[config.mk]
export PLATFORM = asap7
export DESIGN_NAME = seq_detector_param
export DESIGN_NICKNAME = d
export VERILOG_FILES = /design/src/rtl/seq_detector_param.sv
export SDC_FILE = /design/constraint.sdc
export NUM_CORES = 1
export LEC_CHECK = 0
export ABC_AREA = 1
export BUFFER_PORTS_ARGS = -buffer_cell BUFx2_ASAP7_75t_R
export CORE_UTILIZATION = 50
export CORNER = TC
export DETAILED_ROUTE_END_ITERATION = 7
export GPL_TIMING_DRIVEN = 1
export PLACE_DENSITY = 0.78
export SLEW_MARGIN = 20
export SYNTH_ARGS = -nofsm -noshare
export SYNTH_HDL_FRONTEND = slang
export SYNTH_SLANG_ARGS = --single-unit
[constraint.sdc]
# times in ps, capacitances in fF
create_clock -name clk -period 280 [get_ports clk]
set_input_delay 14 -clock clk [delete_from_list [all_inputs] [get_ports clk]]
set_output_delay 14 -clock clk [all_outputs]
set_load 5 [all_outputs]
[src/rtl/seq_detector_param.sv]
`default_nettype none
// ============================================================================
// Module   : seq_detector_param
// Purpose  : Parametrised serial bit-pattern detector. Shifts enabled bits of
//            a serial stream into a history register and pulses dout when the
//            last PAT_W enabled bits equal a run-time loadable pattern.
//            Supports overlapping / non-overlapping detection and keeps a
//            saturating match counter with a sticky saturation flag.
// Ports    : clk       - clock, rising edge
//            rst       - asynchronous active-high reset
//            en        - din qualifier (bit sampled only when en=1)
//            din       - serial data bit
//            load      - load pat_in into the pattern register
//            pat_in    - new pattern value (MSB is the oldest bit)
//            overlap   - 1 = overlapping detection, 0 = non-overlapping
//            clr_cnt   - synchronous clear of match_cnt / cnt_sat
//            dout      - registered one-cycle match pulse
//            match_cnt - saturating match counter
//            cnt_sat   - sticky flag, set on a match while counter is full
// Revision : 1.0 - initial release
// ============================================================================
module seq_detector_param #(
  parameter int               PAT_W   = 4,
  parameter int               CNT_W   = 8,
  parameter logic [PAT_W-1:0] RST_PAT = 4'b1011
) (
  input  logic             clk,
  input  logic             rst,
  input  logic             en,
  input  logic             din,
  input  logic             load,
  input  logic [PAT_W-1:0] pat_in,
  input  logic             overlap,
  input  logic             clr_cnt,
  output logic             dout,
  output logic [CNT_W-1:0] match_cnt,
  output logic             cnt_sat
);

  localparam int               c_FILL_W  = $clog2(PAT_W + 1);
  localparam logic [c_FILL_W-1:0] c_FULL = c_FILL_W'(PAT_W);
  localparam logic [CNT_W-1:0] c_CNT_MAX = {CNT_W{1'b1}};

  // ARMED means the history holds PAT_W valid bits; IDLE means it is filling.
  typedef enum logic [0:0] {
    IDLE  = 1'b0,
    ARMED = 1'b1
  } state_t;

  state_t              r_state;
  state_t              w_state_nxt;
  logic [PAT_W-1:0]    r_pat;
  logic [PAT_W-1:0]    r_hist;
  logic [PAT_W-1:0]    w_hist_nxt;
  logic [PAT_W-1:0]    w_shift;
  logic [c_FILL_W-1:0] r_fill;
  logic [c_FILL_W-1:0] w_fill_nxt;
  logic [c_FILL_W-1:0] w_fill_inc;
  logic                r_dout;
  logic                w_dout_nxt;
  logic                w_hit;
  logic [CNT_W-1:0]    r_cnt;
  logic                r_sat;

  // --------------------------------------------------------------------------
  // State / history / fill registers
  // --------------------------------------------------------------------------
  always_ff @(posedge clk or posedge rst) begin
    if (rst) begin
      r_state <= IDLE;
      r_hist  <= '0;
      r_fill  <= '0;
      r_dout  <= 1'b0;
    end else begin
      r_state <= w_state_nxt;
      r_hist  <= w_hist_nxt;
      r_fill  <= w_fill_nxt;
      r_dout  <= w_dout_nxt;
    end
  end

  // --------------------------------------------------------------------------
  // Next-state and match logic
  // --------------------------------------------------------------------------
  always_comb begin
    w_state_nxt = r_state;
    w_hist_nxt  = r_hist;
    w_fill_nxt  = r_fill;
    w_dout_nxt  = 1'b0;
    w_hit       = 1'b0;
    w_shift     = {r_hist[PAT_W-2:0], din};
    // Fill saturates at PAT_W; once ARMED the count is pinned at full.
    w_fill_inc  = (r_state == ARMED) ? c_FULL : (r_fill + c_FILL_W'(1));

    if (load) begin
      // A new pattern invalidates any partial progress.
      w_hist_nxt  = '0;
      w_fill_nxt  = '0;
      w_state_nxt = IDLE;
    end else if (en) begin
      w_hist_nxt = w_shift;
      w_hit      = (w_fill_inc == c_FULL) && (w_shift == r_pat);
      w_dout_nxt = w_hit;
      // Non-overlapping: keep the bits but mark them stale so the next
      // match needs PAT_W fresh bits.
      if (w_hit && !overlap) begin
        w_fill_nxt = '0;
      end else begin
        w_fill_nxt = w_fill_inc;
      end
      w_state_nxt = (w_fill_nxt == c_FULL) ? ARMED : IDLE;
    end
  end

  // --------------------------------------------------------------------------
  // Pattern register
  // --------------------------------------------------------------------------
  always_ff @(posedge clk or posedge rst) begin
    if (rst) begin
      r_pat <= RST_PAT;
    end else if (load) begin
      r_pat <= pat_in;
    end
  end

  // --------------------------------------------------------------------------
  // Saturating match counter; a clear beats a coincident hit.
  // --------------------------------------------------------------------------
  always_ff @(posedge clk or posedge rst) begin
    if (rst) begin
      r_cnt <= '0;
      r_sat <= 1'b0;
    end else if (clr_cnt) begin
      r_cnt <= '0;
      r_sat <= 1'b0;
    end else if (w_hit) begin
      if (r_cnt != c_CNT_MAX) begin
        r_cnt <= r_cnt + CNT_W'(1);
      end else begin
        r_sat <= 1'b1;
      end
    end
  end

  assign dout      = r_dout;
  assign match_cnt = r_cnt;
  assign cnt_sat   = r_sat;

endmodule
`default_nettype wire

### Word-level counts from Yosys, hierarchy flattened

Index checks and enable logic that the tools add are counted.
W data, S select, Z words.

* input port bits: 11
* register bits: 21

* $add $sub $neg: 2
* reduce and logical (&&, ||, !) cells: 8
* equal/unequal tests: 5
* multiplexer cells: 19

Operators with widths (count)
* $mux W3: 8
* $mux W8: 3
* $add A8 B1 Y8 const B: 1
* $mux W1: 8
* $ne A8 B8 Y1 const B: 1
* $eq A3 B3 Y1 const B: 2
* $reduce_bool A2 Y1: 3
* $eq A4 B4 Y1: 1
* $reduce_and A2 Y1: 2
* $add A3 B1 Y3 const B: 1
* $logic_and A1 B1 Y1: 2
* $ne A2 B2 Y1 const B: 1
* $logic_not A1 Y1: 1

### Logic depth before layout (Yosys ltp)

* depth in word-level cells: 12
* mapped depth: 8
* mapped depth without buffers: 8

### Worst setup path before layout

OpenSTA, ideal clock, no wires.

* path kind: register to register
* from: register r_cnt[0] (netlist: match_cnt[0])
* to: register r_cnt[2] (netlist: match_cnt[2])
* arrival time: 222.1 ps
* cell stages (with the launch flop): 7
* period minus slack after synthesis: 243.6 ps
* required time: 258.5 ps
* path slack: 36.4 ps
* buffers on the path: 0
* library setup time: 21.5 ps
* cells stage by stage: DFFASRHQNx1 > NOR2x2 > NAND3x1 > NOR3x2 > NOR3x2 > OAI21x1 > NAND2x2

* longest elaborated chain between the ends: 4

RTL lines
* start: declaration: line 62 `logic [CNT_W-1:0] r_cnt;`
* start signal: assignment: line 138 `r_cnt <= r_cnt + CNT_W'(1);`
* $add A8 B1 Y8: line 138
* $mux W8: line 137 `if (r_cnt != c_CNT_MAX) begin`
* $mux W8: line 136 `end else if (w_hit) begin`
* $mux W8: line 133 `end else if (clr_cnt) begin`

Several ways; a longest one is shown, not always the timed one. The select of a mux whose other input is x is not followed.
A chain may end at the register's enable or synchronous reset.

### Worst setup path after layout

* from: register r_cnt[3] (netlist: match_cnt[3])
* to: register r_cnt[4] (netlist: match_cnt[4])

Same word-level chain as after synthesis.

==> metrics.csv <==
stage,metric,value,unit
critical_path,Crit path arrival time,294,ps
synthesis,Post-synth top cells,"21 x DFFASRHQNx1, 20 x INVx1, 14 x NOR2x1",
clock_tree,clock sinks,21,
clock_tree,clk buf depth,2,
sta,Final min period,258.8,ps
worst_hold_path,hold_sp,overlap,
final_layout,layout net count,208,
placed_design,Post-DP HPWL,261,um
floorplan,die area,68.15,um^2
final_layout,fillers,194,
routing,Routed wire per std cell,1.321,um
clock_tree,"Reg clk slew, reported paths",38,ps
power,Leakage,16.74,nW
floorplan,CORE AREA,36.89,um^2
critical_path,cell mode on critical path,NOR3x2,
floorplan,Chip Width,8.255,um
clock_tree,Skew-Pair Late Insertion Delay,48,ps
critical_path,slowest CP cell,DFFASRHQNx1,
critical_path,Critical Path Start Type,register,
synthesis,largest family of logic cells by synthesized area,simple AND/OR/NAND/NOR gates,
critical_path,worst setup path class,reg2reg,
grt,GRT overflow,0,
critical_path,WP buf/inv,0,
routing,DR iter-0 viols,18,
worst_hold_path,Min-Delay Path Class,in2reg,
sta,fmax,3864,MHz
final_layout,fraction of layout cells with a size suffix above 1,35.20,%
floorplan,io pins,21,
critical_path,crit end category,register,
clock_tree,CTS Buf Count,3,
routing,DR pass1 iterations,3,
routing,DRC Markers,0,
routing,drt via density,5.346,
synthesis,adder-cell share of the synthesized area,0,%
status,status,finished clean,
routing,Final ANT Viol Nets,0,
synthesis,top-area cell type share of the netlist area,40.69,%
critical_path,cell breakdown of the critical path,NOR2x1 > NAND3x1 > NOR3x2 > NOR3x2 > OAI21x1 > NAND2x2,
synthesis,Compound-Gate Fraction of Synth Area,17.21,%
critical_path,FF-to-FF End,match_cnt[4],
sta,Final period util,92.43,%
sta,post-route setup TNS,0,ps
sta,unrepaired setup endpoints after global routing,no,
clock_tree,Root Buffer,BUFx2,
job,max_cap viols,0,
grt,largest net degree at the start of global routing,13,
final_layout,area occupied by multi-input gates,10.12,um^2
critical_path,Worst Reg-to-Reg Cells,6,
synthesis,Cells after Synth,134,
critical_path,Crit Path Max Fanout,7,
floorplan,Initial Utilization,53.04,%
power,final total power,0.0001962,W
sta,Final Hold Fails,0,
critical_path,flop-to-flop setup slack,21,ps
sta,Max Slew Vio Count,0,
final_layout,Area Growth Syn to Fin,27.35,%
floorplan,row count,22,
final_layout,antenna cells,0,
synthesis,syn_area_per_cell,0.1460,um^2
sta,Slew Limit Headroom,70.96,%
critical_path,CP peak stage delay,76,ps
synthesis,synth warn,1,
critical_path,Worst path top cell family by delay,simple AND/OR/NAND/NOR gates,
critical_path,Worst Path Required,315,ps
clock_tree,CTS tree,done,
floorplan,die height,8.255,um
synthesis,Simple-Gate Fraction of Synth Area,28.54,%
placed_design,number of port buffers,20,
sta,Worst Skew,3.969,ps
worst_hold_path,Min-Delay Path Depth,4,
synthesis,cell area after synthesis,19.57,um^2
sta,final setup fails,0,
synthesis,"Primary FF master, synth",DFFASRHQNx1,
critical_path,reg2reg start,match_cnt[3],
synthesis,Synth area leaders,"DFFASRHQNx1 41%, NOR2x1 6.3%, NAND2x1 5.4%",
synthesis,#FFs+latches synth,21,
grt,number of global-route vias before repair,1323,
synthesis,Post-synth ARST share,100.0,%
sta,Worst-Margin Slew,92.92,ps
grt,Tot GR Track Use,6.392,%
synthesis,post-synthesis xor/xnor area fraction,5.961,%
synthesis,sequential share of the synthesized area,40.69,%
grt,first-pass GRT wire length,558,um
placed_design,placer congestion estimate,0.4789,
clock_tree,Post-CTS Resized,0,
clock_tree,Max H-tree Level,1,
synthesis,Yosys top cell by area,DFFASRHQNx1,
power,Pwr Density,7875,mW/mm^2
synthesis,most common cell in the netlist,DFFASRHQNx1,
worst_hold_path,Hold Path End,r_fill[2],
routing,vias,1283,
power,VDD IR-drop max,2.976,mV
final_layout,register area,7.961,um^2
routing,total wire length,317,um
synthesis,post-synthesis cell type count,25,
-- repair_timing --
action                                 in CTS  in global routing
hold buffers                               17                  1
endpoints found under the hold margin      20                  1
setup buffers                               0                  0
-- layout by cell type, fill, tap and decap left out --
cell,Yosys,routed
NOR2x1,14,14
DFFASRHQNx1,21,21
AOI21x1,6,6
XNOR2x2,1,1
BUFx10,0,1
INVx8,1,1
XOR2x2,3,3
INVx3,1,1
OAI22x1,4,4
NAND3x1,5,5
AO21x1,8,8
OAI21x1,9,9
INVx1,20,20
NAND2x1,12,12
NOR2x2,3,3
NAND2x2,4,4
AND2x2,4,4
BUFx3,2,2
TIEHIx1,1,21
OA21x2,2,2
XOR2x1,3,3
BUFx2,0,41
NOR3x2,3,3
AND3x1,2,2
OR3x1,1,1
INVx2,3,3
AO22x1,1,1
-- logic make-up after synthesis --
group                  after synthesis
other                                1
AO/OA/AOI/OAI                       30
AND/OR/NAND/NOR                     48
buffers and inverters               27
XOR/XNOR                             7
flip-flops                          21
-- state kept, by name, indices dropped and copies added (netlist names) --
name / flops
r_pat: 4
r_state: 1
dout: 1
r_hist: 3
match_cnt: 8
r_fill: 3
cnt_sat: 1
-- power breakdown --
group	switching, W	leakage (nW)	internal [W]
clock	0.0000283	0.512	0.0000260
sequential	0.00000923	3.17	0.0000703
combinational	0.0000365	13.1	0.0000259
total	0.0000740	16.7	0.000122
-- worst reg2reg max path, delay by kind of cell, from the launching register on --
family	cells	stage delay (ps)
and+or+nand+nor	5	148
DFF	1	76
AOI/OAI and AO/OA	1	22
-- area by class of cell --
| class | count | share of cell area [%] |
|---|---|---|
| multi-input combinational | 85 | 40.61 |
| sequential | 21 | 31.95 |
| timing repair buffer | 40 | 11.82 |
| tap | 44 | 5.149 |
| inverter | 25 | 5.091 |
| tie | 21 | 3.686 |
| clock buffer | 4 | 1.697 |
-- per-layer routing --
layer	share of wire [%]	global-route usage, %	vias up	wire length [um]
M5	5.4	2.642	0	17
M6	0	0	0	0
M4	9.8	2.396	16	31
M7	0	0	-	0
M2	35	12.98	683	112
M3	49	13.22	70	155
M1	-	-	514	-
-- per-stage QoR --
stage | setup slack (ps) | hold WS [ps] | cell area (um^2) | std cells | util (%)
floorplan | 36.37 | 20.74 | 20.44 | 154 | -
global placement | 26.56 | 35.96 | 23.18 | 218 | 62.85
detailed placement | 24.95 | 37.36 | 23.18 | 218 | 62.85
CTS | 23.46 | 0.1040 | 24.84 | 239 | 67.35
global route | 15.01 | 0.7933 | 24.92 | 240 | 67.55
finish | 21.21 | 1.438 | 24.92 | 240 | 67.55
-- worst max path at each step --
stage,startpoint,to,depth (start not counted)
finish,match_cnt[3],match_cnt[4],6
global route,match_cnt[1],match_cnt[2],6
CTS,match_cnt[3],match_cnt[0],6
detailed placement,match_cnt[3],match_cnt[5],6
global placement,match_cnt[3],match_cnt[1],6
floorplan,match_cnt[0],match_cnt[2],6
Note: power is estimated with default switching activity, not from simulation.
